**config.mk**
```make
export PLATFORM = ihp-sg13g2
export DESIGN_NAME = branch_flag_unit_flat
export DESIGN_NICKNAME = d
export VERILOG_FILES = /design/src/rtl/branch_flag_unit_if.sv /design/src/rtl/branch_flag_unit.sv /design/src/flat_wrapper.sv
export SDC_FILE = /design/constraint.sdc
export NUM_CORES = 1
export LEC_CHECK = 0
export BUFFER_PORTS_ARGS = -buffer_cell sg13g2_buf_2
export CAP_MARGIN = 10
export CORE_AREA = 25 25 88 91
export DETAILED_ROUTE_END_ITERATION = 16
export DIE_AREA = 0 0 113 116
export GPL_ROUTABILITY_DRIVEN = 1
export PLACE_DENSITY = 0.5
export RECOVER_POWER = 100
export SLEW_MARGIN = 20
export SYNTH_ARGS = -nofsm -noshare
export SYNTH_HDL_FRONTEND = slang
export SYNTH_SLANG_ARGS = --single-unit
export TNS_END_PERCENT = 20
```
**constraint.sdc**
```tcl
create_clock -name clk -period 0.8 [get_ports clk]
set_clock_uncertainty 0.05 [all_clocks]
set_input_delay 0.04 -clock clk [delete_from_list [all_inputs] [get_ports clk]]
set_output_delay 0.04 -clock clk [all_outputs]
set_load 0.01 [all_outputs]
```
**src/rtl/branch_flag_unit_if.sv**
```systemverilog
// ============================================================================
// Module      : branch_flag_unit_if
// Description : Execute-stage to branch-flag bus; master drives EX/control,
//               slave (branch_flag_unit) returns flags and flags_pending.
// Revision    : 1.0 - initial release
// ============================================================================
`default_nettype none

interface branch_flag_unit_if #(
  parameter int DATA_W = 16
);
  logic              ex_valid;
  logic [4:0]        ex_opcode;
  logic [DATA_W-1:0] ex_result;
  logic              ex_ovf;
  logic              stall;
  logic              flush;
  logic              int_save;
  logic              int_restore;
  logic [1:0]        flags;
  logic              flags_pending;

  modport master (
    output ex_valid, ex_opcode, ex_result, ex_ovf,
    output stall, flush, int_save, int_restore,
    input  flags, flags_pending
  );

  modport slave (
    input  ex_valid, ex_opcode, ex_result, ex_ovf,
    input  stall, flush, int_save, int_restore,
    output flags, flags_pending
  );
endinterface

`default_nettype wire

```
**src/rtl/branch_flag_unit.sv**
```systemverilog
// ============================================================================
// Module      : branch_flag_unit
// Description : Registers Z/N condition flags from ALU results for branch
//               logic, with stall/flush and interrupt save/restore.
//               Optional macro FLAG_BYPASS_EN forwards S1 flags combinationally.
// Revision    : 1.0 - initial release
// ============================================================================
`default_nettype none

module branch_flag_unit #(
  parameter int          DATA_W        = 16,
  parameter logic [31:0] FLAG_SET_MASK = 32'h0004_07FE
) (
  input  logic               clk,
  input  logic               rst,
  branch_flag_unit_if.slave  bus
);

  logic       w_set_ex;
  logic       r_s1_valid;
  logic       r_s1_z;
  logic       r_s1_n;
  logic [1:0] r_flags;
  logic [1:0] r_shadow;

  assign w_set_ex = bus.ex_valid & FLAG_SET_MASK[bus.ex_opcode];

  always_ff @(posedge clk) begin
    if (rst) begin
      r_s1_valid <= 1'b0;
      r_s1_z     <= 1'b0;
      r_s1_n     <= 1'b0;
      r_flags    <= 2'b00;
      r_shadow   <= 2'b00;
    end else if (!bus.stall) begin
      r_s1_valid <= w_set_ex & ~bus.flush & ~bus.int_restore;
      r_s1_z     <= (bus.ex_result == '0);
      r_s1_n     <= bus.ex_result[DATA_W-1] ^ bus.ex_ovf;
      // Save samples the pre-edge flags, so save+restore together swaps.
      if (bus.int_save)
        r_shadow <= r_flags;
      if (bus.int_restore)
        r_flags <= r_shadow;
      else if (r_s1_valid)
        r_flags <= {r_s1_z, r_s1_n};
    end
  end

`ifdef FLAG_BYPASS_EN
  assign bus.flags         = (r_s1_valid & ~bus.stall) ? {r_s1_z, r_s1_n} : r_flags;
  assign bus.flags_pending = ~rst & w_set_ex;
`else
  assign bus.flags         = r_flags;
  assign bus.flags_pending = ~rst & (r_s1_valid | w_set_ex);
`endif

endmodule

`default_nettype wire

```
**src/flat_wrapper.sv**
```systemverilog
// flat-port wrapper written by rule: the top's interface ports become plain ports
module branch_flag_unit_flat 
#(
  parameter int          DATA_W        = 16,
  parameter logic [31:0] FLAG_SET_MASK = 32'h0004_07FE
)
  (clk, rst, bus_ex_valid, bus_ex_opcode, bus_ex_result, bus_ex_ovf, bus_stall, bus_flush, bus_int_save, bus_int_restore, bus_flags, bus_flags_pending);
  branch_flag_unit_if #(.DATA_W(DATA_W)) bus_i ();
  input  logic clk;
  input  logic rst;
  input wire logic [$bits(bus_i.ex_valid)-1:0] bus_ex_valid;
  input wire logic [$bits(bus_i.ex_opcode)-1:0] bus_ex_opcode;
  input wire logic [$bits(bus_i.ex_result)-1:0] bus_ex_result;
  input wire logic [$bits(bus_i.ex_ovf)-1:0] bus_ex_ovf;
  input wire logic [$bits(bus_i.stall)-1:0] bus_stall;
  input wire logic [$bits(bus_i.flush)-1:0] bus_flush;
  input wire logic [$bits(bus_i.int_save)-1:0] bus_int_save;
  input wire logic [$bits(bus_i.int_restore)-1:0] bus_int_restore;
  output wire logic [$bits(bus_i.flags)-1:0] bus_flags;
  output wire logic [$bits(bus_i.flags_pending)-1:0] bus_flags_pending;
  assign bus_i.ex_valid = bus_ex_valid;
  assign bus_i.ex_opcode = bus_ex_opcode;
  assign bus_i.ex_result = bus_ex_result;
  assign bus_i.ex_ovf = bus_ex_ovf;
  assign bus_i.stall = bus_stall;
  assign bus_i.flush = bus_flush;
  assign bus_i.int_save = bus_int_save;
  assign bus_i.int_restore = bus_int_restore;
  assign bus_flags = bus_i.flags;
  assign bus_flags_pending = bus_i.flags_pending;
  branch_flag_unit #(.DATA_W(DATA_W), .FLAG_SET_MASK(FLAG_SET_MASK)) u_core (.clk(clk), .rst(rst), .bus(bus_i));
endmodule
```
======== Yosys cells after proc, flatten, opt, wreduce, memory -nomap -nowiden ========
Memories as Yosys holds them, arrays and structs flattened.
Cells that the tools add are included.
storage, ports and cells
  output and inout port bits .............. 3
  ROM bits ................................ 32
  bits of input ports ..................... 29
  memories ................................ 1
  logic and storage cells ................. 24
  flip-flop bits (word level) ............. 7
cells by class
  muxes and demuxes ....................... 3
  order comparisons ....................... 1
  reductions and logical operators ........ 4
  bitwise logic cells ..................... 10
memories
  name             words  bits a word  read ports  clocked after Yosys merged registers in  wr ports  line                    text
  (no name shown)  32     1            1           0                                        0         branch_flag_unit.sv:26  assign w_set_ex = bus.ex_valid & FLAG_SET_MASK[bus.ex_opcode];
operators by type and width
  cell                                                                  count
  16-bit zero test                                                      1
  5-bit by 6-bit < comparator with 1-bit output, second input constant  1
  1-bit AND                                                             4
  2-bit two-way mux                                                     2
  1-bit inverter                                                        4
  2-bit AND reduction                                                   2
  2-bit nonzero test                                                    1
  1-bit two-way mux                                                     1
  1-bit OR                                                              1
  1-bit bitwise XOR                                                     1

======== Logic depth before layout (Yosys ltp) ========
  depth after elaboration ................. 5
  gate-level depth with buffers ........... 4
  mapped depth without buffers ............ 4

======== Worst setup path before layout ========
No wires, ideal clock.
  kind .................................... reg-to-reg
  start point ............................. register u_core.r_s1_valid
  end point ............................... register u_core.r_flags[0], in the netlist u_core.bus.flags[0]
  clock period less this slack ............ 0.645 ns
  cell stages (with the launch flop) ...... 4
  setup time .............................. 0.119 ns
  slack ................................... 0.155 ns
  arrival time ............................ 0.476 ns
  buffers on the path ..................... 0
  required time ........................... 0.631 ns
  cell sequence ........................... dfrbpq_1 > o21ai_1 > nor2b_1 > nor3_1
between the ends
  word-level cells in the longest chain between the ends .. 2
RTL lines
  what                           line                    text
  from (decl)                    branch_flag_unit.sv:20  logic r_s1_valid;
  from (signal assigned)         branch_flag_unit.sv:36  r_s1_valid <= w_set_ex & ~bus.flush & ~bus.int_restore;
  2-bit nonzero test (no line)   --
  2-bit AND reduction (no line)  --
  to (signal assigned)           branch_flag_unit.sv:43  r_flags <= r_shadow;
  to (signal assigned)           branch_flag_unit.sv:45  r_flags <= {r_s1_z, r_s1_n};
  to (decl)                      branch_flag_unit.sv:23  logic [1:0] r_flags;
Every way passes these cells.
A chain may end at the register's enable or synchronous reset.

==> summary.md <==
| Metric | Value |
|---|---|
| R2r setup slk | 0.09 ns |
| Final period utilization | 94.6% |
| WL/cell | 24.4 um |
| Gr ovfl total | 0 |
| PortBufs | 31 |
| Core area | 4010 um^2 |
| CTS tree | built |
| Cell row count | 17 |
| VDD IR max | 3.98 mV |
| FILL cells | 288 |
| H-tree levels | 1 |
| Fmax | 1320 MHz |
| Worst EP required | 0.78 ns |
| Fin cells | 91 |
| CP max FO | 6 |
| Post-Route Setup TNS | 0 ns |
| Synth warn | 1 |
| Antenna diode count | 0 |
| Period minus WS final | 0.757 ns |
| Reg clk slew, reported paths | 0.05 ns |
| DP Cell Count | 86 |
| Max cap viols | 0 |
| DRC | 0 |
| Final Hold Violating Endpoints | 0 |
| Startpoint Class | input port |
| Drt via density | 4.91 |
| Outcome | completed |
| Vias in the first global route | 500 |
| Nets | 121 |
| Dpl hpwl | 1990 um |
| Sum of routed wire length over all layers | 2220 um |
| Setup Crit Path Kind | in -> reg |
| Routability cong. | 0.573 |
| Share of post-route cells with drive strength above 1 | 39.6% |
| Via count | 447 |
| Setup Viol. Count Final | 0 |
| Total power | 0.763 mW |
| Post-Syn Area | 784 um^2 |
| First-pass GRT wire length | 3250 um |
| Max transition margin | 92.9% |
| Min-Delay Path Class | in -> reg |
| Worst-margin pin slew | 0.177 ns |
| Synthesis-to-layout area growth | 47.0% |
| Die X | 113 um |
| Initial antenna violation count | 0 |
| Worst skew pair latency | 0.15 ns |
| Leakage Power | 181 nW |
| Distinct cells, synth | 19 |
| Final slew viol count | 0 |
| Post-synth top area share | 43.8% |
| RSZ-0062 raised after global routing | false |
| FF+latch count, synth | 7 |
| Root buffer cell | buf_2 |
| Die ar. | 13100 um^2 |
| Largest net degree at the start of global routing | 8 |
| Initial Util | 19.5% |
| Num CTS Buffers | 3 |
| Largest area contributor in the netlist | dfrbpq_1 |
| Top cells by area, synth | dfrbpq_1, nor4_2, nor2b_1 |
| Sequential area share after synthesis | 43.8% |
| Worst Setup End Kind | flop |
| Gr usage total | 2.42% |
| DR pass1 iterations | 3 |
| Max clock buf depth | 2 |
| Num Clock Sinks | 7 |
| Max-fanout violation count | 0 |
| CP Data Arrival Time | 0.74 ns |
| Avg Cell Area, Syn | 16.3 um^2 |
| Top Ports | 32 |
| TAP cells | 0 |
| Vert. Die Dim | 116 um |
| Power density over cell area | 662 nW/um^2 |
| Antenna Nets Post-Route | 0 |
| Post-Syn Instances | 48 |
| 1st-iter DRT viols | 27 |
==> sequential cells by signal, indices dropped and copies added (netlist names) <==
signal	flops
u_core.r_shadow	2
u_core.r_s1_z	1
u_core.bus.flags	2
u_core.r_s1_n	1
u_core.r_s1_valid	1
==> metal layers <==
metal / track usage (%) / vias up / wire length (um)
Metal1: - / 258 / -
Metal2: 5.17 / 185 / 1090
Metal3: 4.54 / 4 / 1110
Metal4: 0 / 0 / 24
Metal5: 0 / - / 0
==> kinds of logic after synthesis <==
kind of cell              share of synthesized area (%)
and+or+nand+nor                                    36.8
AOI/OAI and AO/OA                                  10.6
DFF                                                43.8
muxes                                              4.63
buffers and inverters                              1.39
xor gates and xnor gates                           1.85
other                                             0.926
==> report_power, final <==
group	internal, mW	switching, mW	total, mW
Combinational	0.0623	0.0462	0.109
Sequential	0.486	0.00422	0.490
Clock	0.0779	0.0864	0.164
==> path summary, 6_finish.rpt <==
path | cells after the start | startpoint | endpoint
max | 4 | rst | u_core.r_s1_valid$_SDFFE_PP0N_
min | 3 | bus_ex_valid | u_core.r_s1_valid$_SDFFE_PP0N_
max reg2reg | 3 | u_core.r_s1_valid$_SDFFE_PP0N_ | u_core.bus.flags[1]$_SDFFE_PP0P_
min reg2reg | 2 | u_core.r_s1_n$_SDFFE_PP0N_ | u_core.r_s1_n$_SDFFE_PP0N_
==> worst max-delay path, stage by stage <==
cell,delay [ns]
dlygate4sd3_1,0.36
buf_2,0.10
or4_1,0.17
o21ai_1,0.08
==> cell usage in the layout, fill, tap and decap left out <==
cell and n:
nor3_1 2, dfrbpq_2 1, dlygate4sd3_1 1, inv_1 3, xor2_1 1, nand2_1 5
nand3b_1 1, a21oi_1 4, or4_1 1, o21ai_1 4, nor2_1 2, nand2b_1 2
buf_2 32, mux2_1 2, nand4_1 2, tiehi 7, nor4_2 3, nand3_1 1
nor4_1 2, a22oi_1 1, nor2b_1 5, buf_1 3, dfrbpq_1 6
==> cell usage after synthesis <==
library cell,number
a21oi_1,4
a22oi_1,1
dfrbpq_1,7
inv_1,2
mux2_1,2
nand2_1,5
nand2b_1,2
nand3_1,1
nand3b_1,1
nand4_1,2
nor2_1,2
nor2b_1,5
nor3_1,2
nor4_1,1
nor4_2,4
o21ai_1,4
or4_1,1
tiehi,1
xor2_1,1
==> what timing repair did <==
item | CTS | global route
hold endpoints to repair | 2 | 0
setup endpoints to repair | 0 | 2
setup buffers | 0 | 0
resized for setup | 0 | 1
hold buffers | 1 | 0
==> final cells by class <==
class | instances | area, um^2 | share of cell area, %
inverter | 2 | 10.9 | 0.945
sequential | 7 | 345 | 29.9
multi-input combinational | 38 | 412 | 35.7
clock inverter | 1 | 5.44 | 0.472
tie | 7 | 50.8 | 4.41
clock buffer | 3 | 27.2 | 2.36
timing repair buffer | 33 | 301 | 26.1
==> through the flow <==
stage / worst slack (ns) / util, % / cell area (um^2) / hold WS, ns
floorplan: 0.155 / - / 827 / 0.0427
global placement: 0.0650 / 27.8 / 1120 / 0.154
detailed placement: 0.0407 / 27.8 / 1120 / 0.158
CTS: 0.0211 / 29.0 / 1160 / 0.0306
global route: 0.00532 / 28.7 / 1150 / 0.0306
finish: 0.0431 / 28.7 / 1150 / 0.0384
No activity file was read; power rests on OpenSTA's default activity.
